### src/rtl/tgt_ddr_rx_pkg.sv
// rtl/tgt_ddr_rx_pkg.sv - HDR-DDR field encodings and bit counts shared by target rx/tx.
package tgt_ddr_rx_pkg;

    localparam logic [3:0] DDR_CRC_TOKEN_VAL = 4'b1100;
    localparam int         DDR_CRC_W         = 5;

    localparam logic [2:0] MODE_PREAMBLE   = 3'b000;
    localparam logic [2:0] MODE_CRC_TOKEN  = 3'b010;
    localparam logic [2:0] MODE_DESER_BYTE = 3'b011;
    localparam logic [2:0] MODE_PARITY     = 3'b110;
    localparam logic [2:0] MODE_CRC_VALUE  = 3'b111;

    typedef enum logic [1:0] {
        ST_IDLE,
        ST_RECV,
        ST_DONE
    } rx_state_e;

    // Zero marks an illegal field encoding.
    function automatic logic [3:0] mode_bit_count(input logic [2:0] mode);
        case (mode)
            MODE_PREAMBLE:   mode_bit_count = 4'd2;
            MODE_DESER_BYTE: mode_bit_count = 4'd8;
            MODE_PARITY:     mode_bit_count = 4'd2;
            MODE_CRC_TOKEN:  mode_bit_count = 4'd4;
            MODE_CRC_VALUE:  mode_bit_count = 4'd5;
            default:         mode_bit_count = 4'd0;
        endcase
    endfunction

endpackage

### src/rtl/ddr_parity_calc.sv
// rtl/ddr_parity_calc.sv - HDR-DDR parity pair {PA1,PA0} over a 16-bit data word.
module ddr_parity_calc (
    input  logic [15:0] i_word,
    output logic [1:0]  o_parity
);

    logic pa1;
    logic pa0;

    // PA1 covers odd bit positions, PA0 covers even positions and is inverted.
    always_comb begin
        pa1 = 1'b0;
        pa0 = 1'b1;
        for (int i = 0; i < 8; i++) begin
            pa1 = pa1 ^ i_word[2*i+1];
            pa0 = pa0 ^ i_word[2*i];
        end
    end

    assign o_parity = {pa1, pa0};

endmodule

### src/rtl/tgt_ddr_rx.sv
// rtl/tgt_ddr_rx.sv - target HDR-DDR receive deserializer sampling SDA on both SCL edges.
module tgt_ddr_rx
    import tgt_ddr_rx_pkg::*;
#(
    parameter logic [3:0] CRC_TOKEN_VAL = DDR_CRC_TOKEN_VAL,
    parameter int          CRC_W         = DDR_CRC_W
) (
    input  logic             i_sys_clk,
    input  logic             i_sys_rst,
    input  logic             i_sclgen_scl_pos_edge,
    input  logic             i_sclgen_scl_neg_edge,
    input  logic             i_sdahnd_tgt_serial_data,
    input  logic             i_ddrccc_rx_en,
    input  logic [2:0]       i_ddrccc_rx_mode,
    input  logic [CRC_W-1:0] i_crc_crc_value,
    output logic [7:0]       o_regf_rx_parallel_data,
    output logic [1:0]       o_ddrccc_rx_preamble,
    output logic             o_ddrccc_rx_mode_done,
    output logic             o_ddrccc_error,
    output logic             o_crc_en,
    output logic [7:0]       o_crc_parallel_data
);

    rx_state_e   state_q, state_d;
    logic [2:0]  mode_q, mode_d;
    logic [2:0]  count_q, count_d;
    logic [7:0]  shift_q, shift_d;
    logic [15:0] word_q, word_d;
    logic        byte_idx_q, byte_idx_d;
    logic        illegal_q, illegal_d;
    logic [7:0]  rx_data_q, rx_data_d;
    logic [1:0]  preamble_q, preamble_d;
    logic [7:0]  crc_data_q, crc_data_d;

    logic [7:0]  shift_nxt;
    logic [3:0]  field_len;
    logic        scl_edge;
    logic [1:0]  parity;
    logic        field_err;

    ddr_parity_calc u_parity (
        .i_word   (word_q),
        .o_parity (parity)
    );

    // Coincident edges are a protocol error; they still shift only one bit.
    assign scl_edge  = i_sclgen_scl_pos_edge | i_sclgen_scl_neg_edge;
    assign shift_nxt = {shift_q[6:0], i_sdahnd_tgt_serial_data};
    assign field_len = mode_bit_count(i_ddrccc_rx_mode);

    always_comb begin
        state_d    = state_q;
        mode_d     = mode_q;
        count_d    = count_q;
        shift_d    = shift_q;
        word_d     = word_q;
        byte_idx_d = byte_idx_q;
        illegal_d  = illegal_q;
        rx_data_d  = rx_data_q;
        preamble_d = preamble_q;
        crc_data_d = crc_data_q;

        case (state_q)
            ST_IDLE: begin
                if (i_ddrccc_rx_en) begin
                    mode_d  = i_ddrccc_rx_mode;
                    shift_d = 8'h00;
                    if (field_len == 4'd0) begin
                        illegal_d = 1'b1;
                        state_d   = ST_DONE;
                    end else begin
                        illegal_d = 1'b0;
                        count_d   = 3'(field_len - 4'd1);
                        state_d   = ST_RECV;
                    end
                end
            end
            ST_RECV: begin
                if (!i_ddrccc_rx_en) begin
                    state_d = ST_IDLE;
                end else if (scl_edge) begin
                    shift_d = shift_nxt;
                    count_d = count_q - 3'd1;
                    if (count_q == 3'd0) begin
                        state_d = ST_DONE;
                        case (mode_q)
                            MODE_PREAMBLE: begin
                                preamble_d = shift_nxt[1:0];
                                byte_idx_d = 1'b0;
                            end
                            MODE_DESER_BYTE: begin
                                rx_data_d  = shift_nxt;
                                crc_data_d = shift_nxt;
                                if (byte_idx_q) begin
                                    word_d[7:0] = shift_nxt;
                                end else begin
                                    word_d[15:8] = shift_nxt;
                                end
                                byte_idx_d = ~byte_idx_q;
                            end
                            MODE_PARITY: byte_idx_d = 1'b0;
                            default: ;
                        endcase
                    end
                end
            end
            ST_DONE: state_d = ST_IDLE;
            default: state_d = ST_IDLE;
        endcase
    end

    always_ff @(posedge i_sys_clk) begin
        if (i_sys_rst) begin
            state_q    <= ST_IDLE;
            mode_q     <= 3'b000;
            count_q    <= 3'd0;
            shift_q    <= 8'h00;
            word_q     <= 16'h0000;
            byte_idx_q <= 1'b0;
            illegal_q  <= 1'b0;
            rx_data_q  <= 8'h00;
            preamble_q <= 2'b00;
            crc_data_q <= 8'h00;
        end else begin
            state_q    <= state_d;
            mode_q     <= mode_d;
            count_q    <= count_d;
            shift_q    <= shift_d;
            word_q     <= word_d;
            byte_idx_q <= byte_idx_d;
            illegal_q  <= illegal_d;
            rx_data_q  <= rx_data_d;
            preamble_q <= preamble_d;
            crc_data_q <= crc_data_d;
        end
    end

    // The CRC value is compared against the engine's output as it stands in DONE.
    always_comb begin
        field_err = 1'b0;
        case (mode_q)
            MODE_PARITY:    field_err = (shift_q[1:0] != parity);
            MODE_CRC_TOKEN: field_err = (shift_q[3:0] != CRC_TOKEN_VAL);
            MODE_CRC_VALUE: field_err = (shift_q[CRC_W-1:0] != i_crc_crc_value);
            default:        field_err = 1'b0;
        endcase
    end

    assign o_ddrccc_rx_mode_done   = (state_q == ST_DONE);
    assign o_ddrccc_error          = (state_q == ST_DONE) && (illegal_q || field_err);
    assign o_crc_en                = (state_q == ST_DONE) && !illegal_q && (mode_q == MODE_DESER_BYTE);
    assign o_regf_rx_parallel_data = rx_data_q;
    assign o_ddrccc_rx_preamble    = preamble_q;
    assign o_crc_parallel_data     = crc_data_q;

endmodule

### config.mk
export PLATFORM = asap7
export DESIGN_NAME = tgt_ddr_rx
export DESIGN_NICKNAME = d
export VERILOG_FILES = /design/src/rtl/tgt_ddr_rx_pkg.sv /design/src/rtl/ddr_parity_calc.sv /design/src/rtl/tgt_ddr_rx.sv
export SDC_FILE = /design/constraint.sdc
export NUM_CORES = 1
export LEC_CHECK = 0
export ABC_AREA = 1
export BUFFER_PORTS_ARGS = -buffer_cell BUFx2_ASAP7_75t_R
export CORE_AREA = 2 2 10.7 10.9
export CORNER = TC
export DETAILED_ROUTE_END_ITERATION = 10
export DIE_AREA = 0 0 12.7 12.9
export PLACE_DENSITY = 0.78
export SLEW_MARGIN = 10
export SYNTH_ARGS = -nofsm -noshare
export SYNTH_HDL_FRONTEND = slang
export SYNTH_HIERARCHICAL = 1
export SYNTH_MINIMUM_KEEP_SIZE = 0
export SYNTH_SLANG_ARGS = --single-unit
### constraint.sdc
# times in ps, capacitances in fF
create_clock -name i_sys_clk -period 760 [get_ports i_sys_clk]
set_input_delay 114 -clock i_sys_clk [delete_from_list [all_inputs] [get_ports i_sys_clk]]
set_output_delay 114 -clock i_sys_clk [all_outputs]
set_load 5 [all_outputs]
### asap7_excerpts/config.mk
# Some lines of asap7/config.mk
# A value set with ?= is a default, which the design's own settings replace.
export DONT_USE_CELLS          = *x1p*_ASAP7* *xp*_ASAP7*
export DONT_USE_CELLS          += SDF* ICG*
export MIN_ROUTING_LAYER       ?= M2
export MIN_CLK_ROUTING_LAYER   ?= M4
export MAX_ROUTING_LAYER       ?= M7
### asap7_excerpts/tech.lef
# Some lines of asap7/lef/asap7_tech_1x_201209.lef
LAYER M1
  TYPE ROUTING ;
  DIRECTION VERTICAL ;
  PITCH 0.036 ;
  WIDTH 0.018 ;
END M1
LAYER M2
  TYPE ROUTING ;
  DIRECTION HORIZONTAL ;
  WIDTH 0.018 ;
  PITCH 0.045 0.036 ;
END M2
LAYER M3
  TYPE ROUTING ;
  DIRECTION VERTICAL ;
  PITCH 0.036 ;
  WIDTH 0.018 ;
END M3
LAYER M4
  TYPE ROUTING ;
  DIRECTION HORIZONTAL ;
  PITCH 0.048 ;
  WIDTH 0.024 ;
END M4
LAYER M5
  TYPE ROUTING ;
  DIRECTION VERTICAL ;
  PITCH 0.048 ;
  WIDTH 0.024 ;
END M5
LAYER M6
  TYPE ROUTING ;
  DIRECTION HORIZONTAL ;
  PITCH 0.064 ;
  WIDTH 0.032 ;
END M6
LAYER M7
  TYPE ROUTING ;
  DIRECTION VERTICAL ;
  PITCH 0.064 ;
  WIDTH 0.032 ;
  TYPE ROUTING ;
  DIRECTION VERTICAL ;
END M7
# Some lines of asap7/lef/asap7sc7p5t_28_R_1x_220121a.lef
SITE asap7sc7p5t
  CLASS CORE ;
  SIZE 0.054 BY 0.270 ;
END asap7sc7p5t
### asap7_excerpts/setRC.tcl
# Some lines of asap7/setRC.tcl
# Resistance in kohm and capacitance in fF, per um of wire. Final timing uses extracted values instead.
set_layer_rc -layer M2 -resistance 4.62311E-02 -capacitance 1.84542E-01
set_layer_rc -layer M3 -resistance 3.63251E-02 -capacitance 1.53955E-01
set_layer_rc -layer M4 -resistance 2.03083E-02 -capacitance 1.89434E-01
set_layer_rc -layer M5 -resistance 1.93005E-02 -capacitance 1.71593E-01
set_layer_rc -layer M6 -resistance 1.18619E-02 -capacitance 1.76146E-01
set_layer_rc -layer M7 -resistance 1.25311E-02 -capacitance 1.47030E-01
set_wire_rc -signal -resistance 3.23151E-02 -capacitance 1.73323E-01
set_wire_rc -clock -resistance 5.13971E-02 -capacitance 1.44549E-01
### asap7_excerpts/cells.lib
/* Parts of the Liberty data used for synthesis and timing (excerpt, values as in the source). It
   holds, for a selection of cell families, the type with the most instances after synthesis of run
   1. It also covers part of the worst setup path after layout of run 1. Some of that path's arcs
   have their delay table, with only the index points near the path's slews and loads. Units and
   nominal conditions, the same in each file, are given once. Everything else is left out. */
/* asap7/lib/NLDM/asap7sc7p5t_AO_RVT_TT_nldm_211120.lib.gz */
library (asap7sc7p5t_AO_RVT_TT_nldm_211120) {
  delay_model : table_lookup;
  capacitive_load_unit (1,ff);
  leakage_power_unit : "1pW";
  time_unit : "1ps";
  voltage_unit : "1V";
  nom_temperature : 25;
  nom_voltage : 0.7;
  operating_conditions (PVT_0P7V_25C) {
    process : 1;
    temperature : 25;
    voltage : 0.7;
  }
  lu_table_template (delay_template_7x7_x1) {
    variable_1 : input_net_transition;
    variable_2 : total_output_net_capacitance;
  }
  cell (AOI21x1_ASAP7_75t_R) {
    area : 0.11664;
    leakage_power () {
      value : 126.959;
    }
    pin (Y) {
      direction : output;
      function : "(!A1 * !B) + (!A2 * !B)";
      timing () {
        related_pin : "A2";
        timing_sense : negative_unate;
        timing_type : combinational;
        cell_fall (delay_template_7x7_x1) {
          index_1 ("20, 40");
          index_2 ("0.36, 0.72, 1.44");
          values ( \
            "9.68339, 10.9649, 13.3614", \
            "12.2613, 13.8808, 16.7794" \
          );
        }
      }
    }
    pin (A1) {
      direction : input;
      capacitance : 1.11252;
    }
    pin (A2) {
      direction : input;
      capacitance : 0.963289;
    }
    pin (B) {
      direction : input;
      capacitance : 1.13437;
    }
  }
}
/* asap7/lib/NLDM/asap7sc7p5t_INVBUF_RVT_TT_nldm_220122.lib.gz */
library (asap7sc7p5t_INVBUF_RVT_TT_nldm_211120) {
  lu_table_template (delay_template_7x7_x1) {
    variable_1 : input_net_transition;
    variable_2 : total_output_net_capacitance;
  }
  cell (INVx1_ASAP7_75t_R) {
    area : 0.04374;
    leakage_power () {
      value : 51.1588;
    }
    pin (Y) {
      direction : output;
      function : "!A";
      timing () {
        related_pin : "A";
        timing_sense : negative_unate;
        timing_type : combinational;
        cell_fall (delay_template_7x7_x1) {
          index_1 ("10, 20");
          index_2 ("2.88, 5.76, 11.52");
          values ( \
            "14.8368, 24.1492, 42.761", \
            "18.4017, 27.697, 46.399" \
          );
        }
      }
    }
    pin (A) {
      direction : input;
      capacitance : 0.619928;
    }
  }
}
/* asap7/lib/NLDM/asap7sc7p5t_OA_RVT_TT_nldm_211120.lib.gz */
library (asap7sc7p5t_OA_RVT_TT_nldm_211120) {
  lu_table_template (delay_template_7x7_x1) {
    variable_1 : input_net_transition;
    variable_2 : total_output_net_capacitance;
  }
  cell (OAI21x1_ASAP7_75t_R) {
    area : 0.11664;
    pin (Y) {
      direction : output;
      function : "(!A1 * !A2) + (!B)";
      timing () {
        related_pin : "A1";
        timing_sense : negative_unate;
        timing_type : combinational;
        cell_rise (delay_template_7x7_x1) {
          index_1 ("10, 20, 40");
          index_2 ("0.72, 1.44, 2.88");
          values ( \
            "11.8486, 14.727, 20.4185", \
            "14.9952, 18.023, 23.7343", \
            "19.4931, 23.4895, 30.292" \
          );
        }
      }
    }
    pin (A1) {
      direction : input;
      capacitance : 1.1124;
    }
    pin (A2) {
      direction : input;
      capacitance : 0.952497;
    }
    pin (B) {
      direction : input;
      capacitance : 1.25069;
    }
  }
}
/* asap7/lib/NLDM/asap7sc7p5t_SEQ_RVT_TT_nldm_220123.lib */
library (asap7sc7p5t_SEQ_RVT_TT_nldm_220123) {
  lu_table_template (delay_template_7x7) {
    variable_1 : input_net_transition;
    variable_2 : total_output_net_capacitance;
  }
  cell (DFFHQNx1_ASAP7_75t_R) {
    area : 0.2916;
    leakage_power () {
      value : 229.737;
    }
    pin (QN) {
      direction : output;
      function : "IQN";
      timing () {
        related_pin : "CLK";
        timing_sense : non_unate;
        timing_type : rising_edge;
        cell_rise (delay_template_7x7) {
          index_1 ("20, 40, 80");
          index_2 ("0.72, 1.44");
          values ( \
            "51.8696, 56.7494", \
            "57.2704, 62.1524", \
            "64.7174, 69.5804" \
          );
        }
      }
    }
    pin (CLK) {
      direction : input;
      capacitance : 0.474736;
    }
    pin (D) {
      direction : input;
      capacitance : 0.558822;
    }
    ff (IQN,IQNN) {
      clocked_on : "CLK";
      next_state : "!D";
    }
  }
}
/* asap7/lib/NLDM/asap7sc7p5t_SIMPLE_RVT_TT_nldm_211120.lib.gz */
library (asap7sc7p5t_SIMPLE_RVT_TT_nldm_211120) {
  lu_table_template (delay_template_7x7_x1) {
    variable_1 : input_net_transition;
    variable_2 : total_output_net_capacitance;
  }
  cell (NAND2x2_ASAP7_75t_R) {
    area : 0.1458;
    pin (Y) {
      direction : output;
      function : "(!A) + (!B)";
      timing () {
        related_pin : "A";
        timing_sense : negative_unate;
        timing_type : combinational;
        cell_rise (delay_template_7x7_x1) {
          index_1 ("10, 20, 40");
          index_2 ("1.44, 2.88");
          values ( \
            "12.0015, 14.9962", \
            "15.6461, 18.69", \
            "21.1904, 25.2834" \
          );
        }
      }
    }
    pin (A) {
      direction : input;
      capacitance : 1.92205;
    }
    pin (B) {
      direction : input;
      capacitance : 2.03952;
    }
  }
  cell (NOR2x1_ASAP7_75t_R) {
    area : 0.08748;
    pin (Y) {
      direction : output;
      function : "(!A * !B)";
      timing () {
        related_pin : "B";
        timing_sense : negative_unate;
        timing_type : combinational;
        cell_rise (delay_template_7x7_x1) {
          index_1 ("20, 40");
          index_2 ("0.72, 1.44");
          values ( \
            "12.2779, 15.8252", \
            "15.6756, 20.4139" \
          );
        }
      }
    }
    pin (A) {
      direction : input;
      capacitance : 1.00136;
    }
    pin (B) {
      direction : input;
      capacitance : 1.01718;
    }
  }
}
======== Cells and area after synthesis of run 1, for the excerpt's cell types ========
cells by type
  library cell      number  total area (um^2)
  INVx1             50      2.187
  DFFHQNx1          43      12.539
  AOI21x1           32      3.732
  OAI21x1           29      3.383
  NOR2x1            22      1.925
  NAND2x2           5       0.729
  other types (23)  149     15.819
  all cells         330     40.314

======== Cell delays on the worst setup path of the routed design of run 1 ========
With extracted wires. A load is pins plus wire; the timer also models wire resistance, so a delay can differ from the table's value at that load.
start of the path
  kind .................................... register to output
  clock arrival at the launching flip-flop .. 56.1 ps
arc by arc
  library cell  arc        edge in and out  wire delay to the input (ps)  input slew (ps)  fanout  output load (fF)  arc delay (ps)  arrival at the output (ps)
  DFFHQNx1      CLK to QN  rise to rise     0.0                           41.2             1       0.72              57.5            113.6
  INVx1         A to Y     rise to fall     0.1                           17.5             6       6.63              29.4            143.0
  XOR2x1        A to Y     fall to fall     0.5                           49.8             3       3.81              40.1            183.6
  XOR2x1        A to Y     fall to fall     0.5                           39.1             1       1.12              32.2            216.2
  NOR2x1        B to Y     fall to rise     0.1                           25.6             1       1.01              14.8            231.1
  OAI21x1       A2 to Y    rise to fall     0.1                           17.5             1       1.91              14.3            245.5
  NAND2x2       A to Y     fall to rise     0.2                           18.3             1       1.02              14.1            259.8
  XNOR2x2       B to Y     rise to fall     0.1                           13.4             1       0.61              34.4            294.2
  OA211x2       A1 to Y    fall to fall     0.0                           10.5             1       1.21              32.4            326.6
  OAI21x1       A1 to Y    fall to rise     0.1                           14.5             1       1.35              15.8            342.5
  AOI21x1       A2 to Y    rise to fall     0.2                           20.1             1       0.58              10.5            353.2
  BUFx2         A to Y     fall to fall     0.0                           11.1             1       5.19              27.4            380.7
end of the path
  arrival time ............................ 381.4 ps
  data required time ...................... 646.0 ps
  setup slack ............................. 264.6 ps

==> results of run 1 <==
==> stage by stage <==
stage	worst slack, ps	std cells	power, uW	hold slack [ps]	instance area [um2]
4_1_cts	261	414	132	52.4	43.3
3_5_place_dp	332	406	97.6	53.9	42.5
5_1_grt	250	414	135	55.3	43.3
6_report	265	414	132	51.4	43.3
2_1_floorplan	345	330	94.4	51.3	40.3
3_3_place_gp	336	406	97.4	53.3	42.5
==> path summary, 6_finish.rpt <==
path / to / slack [ps] / startpoint
hold / removal: o_crc_parallel_data[0] / 51 / o_crc_parallel_data[0]
setup / recovery: o_ddrccc_error / 265 / word_q[6]
setup reg to reg: word_q[1] / 415 / state_q[1]
hold reg to reg: o_crc_parallel_data[0] / 51 / o_crc_parallel_data[0]
==> critical path, cell delays in order (launching register included) <==
cell	delay, ps
DFFHQNx1	57
INVx1	29
XOR2x1	40
XOR2x1	32
NOR2x1	15
OAI21x1	14
NAND2x2	14
XNOR2x2	34
OA211x2	32
OAI21x1	16
AOI21x1	10
BUFx2	27
==> synthesized netlist by cell type, types with 6 or more instances <==
master,count
AOI21x1,32
DFFHQNx1,43
XOR2x2,8
NOR2x1,22
OAI21x1,29
AND3x1,11
INVx2,6
AND2x2,9
INVx1,50
OA211x2,6
NOR2x2,6
NAND2x1,29
OR3x1,9
AO21x1,15
BUFx2,15
XNOR2x2,9
==> cell families after synthesis <==
family	count (synthesis)	synth area share
buffers and inverters	79	0.117
AOI/OAI and AO/OA	85	0.234
and+or+nand+nor	102	0.253
DFF	43	0.311
xor gates and xnor gates	21	0.0850
==> cells in the final DEF (no fill, tap or decap) <==
cell type,synthesis,layout
NOR3x1,1,1
NAND2x1,29,29
BUFx10,0,1
XNOR2x2,9,9
AND3x1,11,11
OR2x2,3,3
XOR2x1,4,4
OA211x2,6,6
AND2x2,9,9
OR3x1,9,9
AND2x4,2,2
INVx2,6,6
OA21x2,3,3
AOI21x1,32,32
INVx3,1,2
AND4x1,1,1
NAND3x1,3,3
NAND3x2,1,1
NOR2x2,6,6
DFFHQNx1,43,43
XOR2x2,8,8
BUFx2,15,39
OAI21x1,29,29
INVx1,50,50
AO21x1,15,15
NOR2x1,22,22
NAND2x2,5,5
INVx5,0,1
==> final cells by class <==
type | instances | area, um2 | area share
multi-input cells | 208 | 23.1 | 0.533
flip-flops and latches | 43 | 12.5 | 0.290
inverters | 57 | 2.61 | 0.0603
repair buffers | 34 | 2.48 | 0.0573
well taps | 64 | 1.87 | 0.0431
clock buffers | 6 | 0.569 | 0.0131
clock inverters | 2 | 0.175 | 0.00404
==> sequential cells by signal, summed over array words and instances, names as in the netlist <==
signal,cells
o_crc_parallel_data,8
o_ddrccc_rx_preamble,2
word_q,16
illegal_q,1
byte_idx_q,1
shift_q,7
state_q,2
mode_q,3
count_q,3
==> routing by layer <==
| layer | vias up | global-route usage | share of wire |
|---|---|---|---|
| M6 | 0 | 0 | 0 |
| M2 | 1340 | 0.104 | 0.39 |
| M5 | 0 | 0.0187 | 0.046 |
| M3 | 80 | 0.0992 | 0.49 |
| M7 | - | 0 | 0 |
| M1 | 1060 | - | - |
| M4 | 26 | 0.0177 | 0.069 |
==> report_power, final <==
part	leakage (uW)	total, uW	internal, uW	switching [uW]
Sequential	0.00951	72.2	69.1	3.05
Clock	0.000853	37.2	13.6	23.5
Combinational	0.0290	22.3	9.50	12.7
==> results_dict.tcl, run 1 <==
set metrics [dict create \
    vias 2506 \
    cts_buffer_depth 2 \
    cp-end-kind "output pin" \
    ys_warn_count 33 \
    fin_skew_ps 6.45 \
    power_density_nw_per_um2 3040 \
    ant_nets 0 \
    drt-total-wl_um 635 \
    worst_slew_pin_slew_ps 233 \
    clk_latency_ps 58 \
    synth_area_leaders "DFFHQNx1, AOI21x1, OAI21x1" \
    ys.flop_type "DFFHQNx1" \
    yosysSeqAreaShare 0.311 \
    synth_top_cell_by_area "DFFHQNx1" \
    n_antenna_cell 0 \
    wl_m3_um 312 \
    hold_path.class "reg -> reg" \
    cts_root_buf "BUFx2" \
    io_pins 35 \
    cp-start-kind "flop" \
    synth_nets 344 \
    peakVddDrop_v 0.00101 \
    coreArea_um2 74.6 \
    grt_pass1_wl_mm 1.08 \
    worstPathRequired_ps 646 \
    p_leak_uw 0.0394 \
    syn2layout_area_growth_pct 7.38 \
    grt_pass1_vias 2448 \
    numCtsBuffers 5 \
    dieArea_um2 164 \
    min_period_ps 495 \
    layout-drive-gt1-share 0.289 \
    first_iter_violations 79 \
    fin_nets 363 \
    rsz0062_at_grt "false" \
    ys_async_sr_fraction 0 \
    crit_path_max_fanout 6 \
    yosys.cell_types.count 29 \
    avgSynthCellArea_um2 0.122 \
    r2r_cells 6 \
    cts_resized 0 \
    drc_errors 0 \
    slew_violations 0 \
    drt-m2-wl_um 249 \
    fillers 410 \
    max_freq_mhz 2020 \
    cts.hold.buffers_added 0 \
    dp_hpwl_um 502 \
    grt_use_total 0.0492 \
    period_share 0.652 \
    gp_congestion 0.552 \
    setup_viol 0 \
    start_util 0.540 \
    clk_pin_slew_worst_paths_ps 41 \
    cts_setup_buffers 0 \
    hold_violations 0 \
    maxSlewHeadroom 0.272 \
    outcome "complete, no violations" \
    worstHoldPathCells 1 \
    tns_ps 0 \
    htree_levels 2 \
    vias_per_cell 6.05 \
    wl_per_cell_um 1.53 \
    cts_tree "built" \
    crit_arrival_ps 381 \
    grt_max_degree 24 \
    maxCapViolCount 0 \
    rows 32 \
    grt_overflow_total 0 \
    utilization 0.580 \
    die_width_um 12.7 \
    critPathKind "reg -> out" \
    ys_ff_latch 43 \
    die_height_um 12.9 \
    drtPass1Iterations 2 \
    synth_top_area_frac 0.311 \
    syn_area_um2 40.3 \
    dr_wl_m4_um 44 \
    netlist_instances 330 \
    clock-sinks 43 \
    io_buffers 34 \
]
Note: power is estimated with default switching activity, not from simulation.
==> inputs of run 2 (changes only) <==
--- a/config.mk
+++ b/config.mk
@@ -7,10 +7,10 @@
 export LEC_CHECK = 0
 export ABC_AREA = 1
 export BUFFER_PORTS_ARGS = -buffer_cell BUFx2_ASAP7_75t_R
-export CORE_AREA = 2 2 10.7 10.9
+export CORE_AREA = 2 2 10.9 11.1
 export CORNER = TC
 export DETAILED_ROUTE_END_ITERATION = 10
-export DIE_AREA = 0 0 12.7 12.9
+export DIE_AREA = 0 0 12.9 13.1
 export PLACE_DENSITY = 0.78
 export SLEW_MARGIN = 10
 export SYNTH_ARGS = -nofsm -noshare
==> constraint.sdc (replaced) <==
# times in ps, capacitances in fF
create_clock -name i_sys_clk -period 430 [get_ports i_sys_clk]
set_input_delay 64.5 -clock i_sys_clk [delete_from_list [all_inputs] [get_ports i_sys_clk]]
set_output_delay 64.5 -clock i_sys_clk [all_outputs]
set_load 5 [all_outputs]
==> run 2 against run 1 <==
Effect of this change: critical path depth unchanged; total power increased by 75%; sequential cell count did not move; register-to-register slack worse by 290 ps; highest routed layer unchanged.
==> results_dict.tcl, run 2 (synthesis gave the netlist of run 1 again) <==
set metrics [dict create \
    coreArea_um2 78.4 \
    setup_viol 0 \
    largest_reg_flops 16 \
    cp-startpoint "word_q[6]" \
    grt_pass1_vias 2481 \
    gp_congestion 0.544 \
    clk_pin_slew_worst_paths_ps 39 \
    layout-drive-gt1-share 0.328 \
    vias_per_cell 5.88 \
    layout_common_cells "DFFHQNx1, INVx1, BUFx2, AOI21x1" \
    min_period_ps 425 \
    outcome "complete, no violations" \
    grt_pass1_wl_mm 1.10 \
    r2r_start "state_q[1]" \
    syn2layout_area_growth_pct 9.62 \
    die_width_um 12.9 \
    grt_overflow_total 0 \
    critPathKind "reg -> out" \
    power_density_nw_per_um2 5220 \
    first_iter_violations 75 \
    tns_ps 0 \
    drt-total-wl_um 643 \
    hold_path.class "in -> reg" \
    drc_errors 0 \
    start_util 0.514 \
    grt_max_degree 24 \
    worst_slew_pin_slew_ps 233 \
    cts_root_buf "BUFx2" \
    vias 2487 \
    crit_path_max_fanout 6 \
    critPathBufInv 2 \
    postPlaceCellArea_um2 42.7 \
    fin_skew_ps 4.92 \
    r2r_setup_slack_ps 123 \
    die_height_um 13.1 \
    peakVddDrop_v 0.00154 \
    hold_violations 0 \
    ant_nets 0 \
    post-place-ws_ps 52.3 \
    numCtsBuffers 5 \
    htree_levels 2 \
    multiInputGateArea_um2 23.1 \
    crit_path_top_delay_cell "DFFHQNx1" \
    path_cells "INVx2, XOR2x1, XOR2x1, NOR2x1, OAI21x1, NAND2x2, XNOR2x2, OA211x2, OAI21x1, AOI21x1, BUFx3" \
    maxCapViolCount 0 \
    cp-end-kind "output pin" \
    rsz0062_at_grt "true" \
    register_area_um2 12.5 \
    cts_buffer_depth 2 \
    maxSlewHeadroom 0.273 \
    crit_path_max_incr_delay_ps 61 \
    worstHoldPathCells 3 \
    hp-start "i_sdahnd_tgt_serial_data" \
    worstPathRequired_ps 366 \
    dieArea_um2 169 \
    clock-sinks 43 \
    path_delay_family "XOR/XNOR gates" \
    period_share 0.989 \
    grt_use_total 0.0487 \
    dp_hpwl_um 512 \
    cts.hold.buffers_added 0 \
    cts_tree "built" \
    clk_latency_ps 54 \
    r2r_cells 6 \
    r2r_end "count_q[2]" \
    hold_end "o_ddrccc_rx_preamble[0]" \
    slew_violations 0 \
    fin_ws_ps 4.68 \
    io_buffers 34 \
    rows 33 \
    final_area_um2 44.2 \
    wl_per_cell_um 1.52 \
    max_freq_mhz 2350 \
    fin_nets 371 \
    layout_commonest_cell "DFFHQNx1" \
    drtPass1Iterations 3 \
    crit_arrival_ps 361 \
    n_antenna_cell 0 \
    largest_register "word_q" \
    fillers 431 \
    p_leak_uw 0.0416 \
    cp-start-kind "flop" \
    io_pins 35 \
]
==> run 2: changes by cell type in the layout (fill, tap and decap cells not counted) <==
cell    previous run  this run
BUFx6f             0         1
BUFx4f             0         1
INVx5              1         0
INVx2              6        15
INVx1             50        41
BUFx2             39        38
INVx3              2         1
BUFx3              0         8
==> run 2: worst max-delay path by stage <==
| stage | slack, ps | to | depth (start not counted) |
|---|---|---|---|
| 4_1_cts | 0.8 | o_ddrccc_error | 11 |
| 2_1_floorplan | 64 | o_ddrccc_error | 11 |
| 6_report | 5 | o_ddrccc_error | 11 |
| 3_5_place_dp | 52 | o_ddrccc_error | 11 |
| 3_3_place_gp | 56 | o_ddrccc_error | 11 |
| 5_1_grt | -9 | o_ddrccc_error | 11 |
==> run 2: area by class of cell <==
class                   instances  area share
inverters                      57      0.0620
multi-input cells             208       0.522
repair buffers                 42      0.0736
flip-flops and latches         43       0.284
well taps                      66      0.0435
clock buffers                   7      0.0155
==> run 2: timing repair <==
item / CTS / global route
pin swaps: 1 / 7
gates resized for setup: 6 / 4
endpoints found under the hold margin: 0 / 0
setup buffers: 0 / 7
setup endpoints to repair: 1 / 1
cloned: 0 / 0
==> run 2: layer usage <==
layer	wire, um	up-vias	GRT usage	part of all wire
M7	0	-	0	0
M6	0	0	0	0
M5	22	0	0.0125	0.034
M4	49	24	0.0219	0.076
M3	327	76	0.103	0.51
M2	244	1313	0.0984	0.38
M1	-	1074	-	-
==> run 2: power breakdown <==
| group | leakage, uW | internal, uW | switching [uW] |
|---|---|---|---|
| Sequential | 0.00951 | 122 | 5.39 |
| Combinational | 0.0313 | 16.8 | 22.6 |
| Clock | 0.000784 | 25.9 | 37.7 |
==> run 2: worst min-delay path, stage by stage <==
cell and delay (ps):
BUFx2 23, OAI21x1 15, NOR2x1 10
==> run 2: metrics by stage <==
stage | power [uW] | std cells | hold slack (ps) | utilization
final | 231 | 423 | 37.7 | 0.563
after global routing | 237 | 423 | 36.6 | 0.563
after CTS | 231 | 416 | 37.5 | 0.554
after detailed placement | 172 | 409 | 56.2 | 0.544
after global placement | 172 | 409 | 54.6 | 0.544
after floorplan | 167 | 330 | 51.3 | -
==> inputs of run 3 (changes only) <==
--- a/config.mk
+++ b/config.mk
@@ -9,9 +9,10 @@
 export BUFFER_PORTS_ARGS = -buffer_cell BUFx2_ASAP7_75t_R
 export CORE_AREA = 2 2 10.9 11.1
 export CORNER = TC
+export CTS_CLUSTER_SIZE = 25
 export DETAILED_ROUTE_END_ITERATION = 10
 export DIE_AREA = 0 0 12.9 13.1
-export PLACE_DENSITY = 0.78
+export PLACE_DENSITY = 0.76
 export SLEW_MARGIN = 10
 export SYNTH_ARGS = -nofsm -noshare
 export SYNTH_HDL_FRONTEND = slang
==> run 3 against run 2 <==
Effect of this change: total power is essentially flat; the flow now finishes with violations (setup timing); first-iteration DRC count grew 25%; worst hold slack lost 8.9 ps; largest power group unchanged; final area grew 0.30%; fmax shrank 1.1%; non-clock buffer count grew 1.
==> results_dict.tcl, run 3 (synthesis gave the netlist of run 1 again) <==
set metrics [dict create \
    worstPathRequired_ps 366 \
    path_cells "INVx2, XOR2x1, XOR2x1, NOR2x1, OAI21x1, NAND2x2, XNOR2x2, OA211x2, OAI21x1, AOI21x1, BUFx3" \
    utilization 0.565 \
    hold_violations 0 \
    fin_ws_ps -0.216 \
    n_antenna_cell 0 \
    cts_buffer_depth 2 \
    grt_overflow_total 0 \
    grt_pass1_vias 2487 \
    grt_pass1_wl_mm 1.10 \
    coreArea_um2 78.4 \
    rows 33 \
    largest_register "word_q" \
    fin_nets 372 \
    power_density_nw_per_um2 5200 \
    grt_max_degree 22 \
    fillers 427 \
    htree_levels 2 \
    dp_hpwl_um 522 \
    slew_violations 0 \
    largest_reg_flops 16 \
    worst_slew_pin_slew_ps 129 \
    switching_share 0.322 \
    internal_power_uw 156 \
    vias_per_cell 5.92 \
    r2r_end "word_q[12]" \
    outcome "finished, violations left" \
    syn2layout_area_growth_pct 9.94 \
    r2r_start "state_q[1]" \
    layout_commonest_cell "DFFHQNx1" \
    maxSlewHeadroom 0.598 \
    setup_viol 1 \
    power.switching_uw 74.2 \
    io_pins 35 \
    max_freq_mhz 2320 \
    numCtsBuffers 5 \
    worstHoldPathCells 4 \
    r2r_setup_slack_ps 119 \
    path_delay_family "XOR/XNOR gates" \
    min_period_ps 430 \
    die_width_um 12.9 \
    maxCapViolCount 0 \
    layout_common_cells "DFFHQNx1, INVx1, BUFx2, AOI21x1" \
    drc_errors 0 \
    rsz0062_at_grt "true" \
    combinationalPowerShare 0.172 \
    post-place-ws_ps 52.0 \
    io_buffers 34 \
    drt-total-wl_um 661 \
    crit_path_max_fanout 6 \
    cts.hold.buffers_added 0 \
    hold_path.class "in -> reg" \
    die_height_um 13.1 \
    start_util 0.514 \
    period_share 1.00 \
    drtPass1Iterations 3 \
    dieArea_um2 169 \
    crit_arrival_ps 366 \
    first_iter_violations 94 \
    pwr-share-clk 0.275 \
    violations "setup timing" \
    cp-end-kind "output pin" \
    wl_per_cell_um 1.56 \
    ant_nets 0 \
    hold_end "count_q[1]" \
    p_seq_frac 0.553 \
    critPathKind "reg -> out" \
    clock-sinks 43 \
    cts_root_buf "BUFx2" \
    grt_use_total 0.0500 \
    fin_skew_ps 6.43 \
    critPathBufInv 2 \
    clk_latency_ps 59 \
    crit_path_top_delay_cell "DFFHQNx1" \
    power_uw 230 \
    multiInputGateArea_um2 23.1 \
    clk_pin_slew_worst_paths_ps 46 \
    p_leak_uw 0.0417 \
    gp_congestion 0.557 \
    cp-start-kind "flop" \
    hp-start "i_sys_rst" \
    register_area_um2 12.5 \
    r2r_cells 7 \
    crit_path_max_incr_delay_ps 62 \
    peakVddDrop_v 0.00157 \
    tns_ps -0.216 \
    vias 2516 \
    layout-drive-gt1-share 0.334 \
    fin_hold_ws_ps 28.8 \
    cts_tree "built" \
]
==> run 3: worst max path at each step <==
stage	endpoint	cells past startpoint	startpoint	slack [ps]
after floorplan	o_ddrccc_error	11	word_q[6]	64
after global placement	o_ddrccc_error	11	word_q[6]	55
after detailed placement	o_ddrccc_error	11	word_q[6]	52
after CTS	o_ddrccc_error	11	word_q[6]	-2
after global routing	o_ddrccc_error	11	word_q[6]	-14
final	o_ddrccc_error	11	word_q[6]	-0.2
==> run 3: layout make-up <==
type,count,area share
clock buffer,5,0.00822
clock inverter,3,0.00789
inverter,57,0.0622
multi-input combinational,208,0.520
sequential,43,0.283
tap,66,0.0434
timing repair buffer,43,0.0753
==> run 3: per-layer routing <==
| layer | track usage | part of all wire | wire (um) |
|---|---|---|---|
| M2 | 0.103 | 0.37 | 246 |
| M3 | 0.107 | 0.51 | 340 |
| M4 | 0.0174 | 0.080 | 53 |
| M5 | 0.0150 | 0.032 | 21 |
| M6 | 0 | 0 | 0 |
| M7 | 0 | 0 | 0 |
==> run 3: timing repair <==
action	4_1_cts	5_1_grt
setup buffers	6	0
pin swaps	1	5
endpoints found under the setup margin	1	1
resized for setup	11	0
==> run 3: power groups by stage <==
stage | clock network [uW] | registers (uW) | logic [uW]
5_1_grt | 67.7 | 128 | 41.7
2_1_floorplan | 0 | 131 | 35.6
4_1_cts | 64.6 | 128 | 39.9
3_5_place_dp | 0 | 133 | 39.7
6_report | 63.3 | 127 | 39.7
3_3_place_gp | 0 | 133 | 39.4
==> run 3: worst reg2reg max path: cells and delay by family, from the launching register on <==
| kind | cells | stage delay, ps |
|---|---|---|
| and+or+nand+nor | 5 | 167 |
| AOI/OAI and AO/OA | 1 | 12 |
| DFF | 1 | 84 |
| buffers and inverters | 1 | 46 |
==> run 3: metrics by stage <==
| stage | std cells | area [um2] |
|---|---|---|
| floorplan | 330 | 40.3 |
| CTS | 425 | 44.3 |
| global placement | 411 | 42.9 |
| finish | 425 | 44.3 |
| detailed placement | 411 | 42.9 |
| global route | 425 | 44.3 |
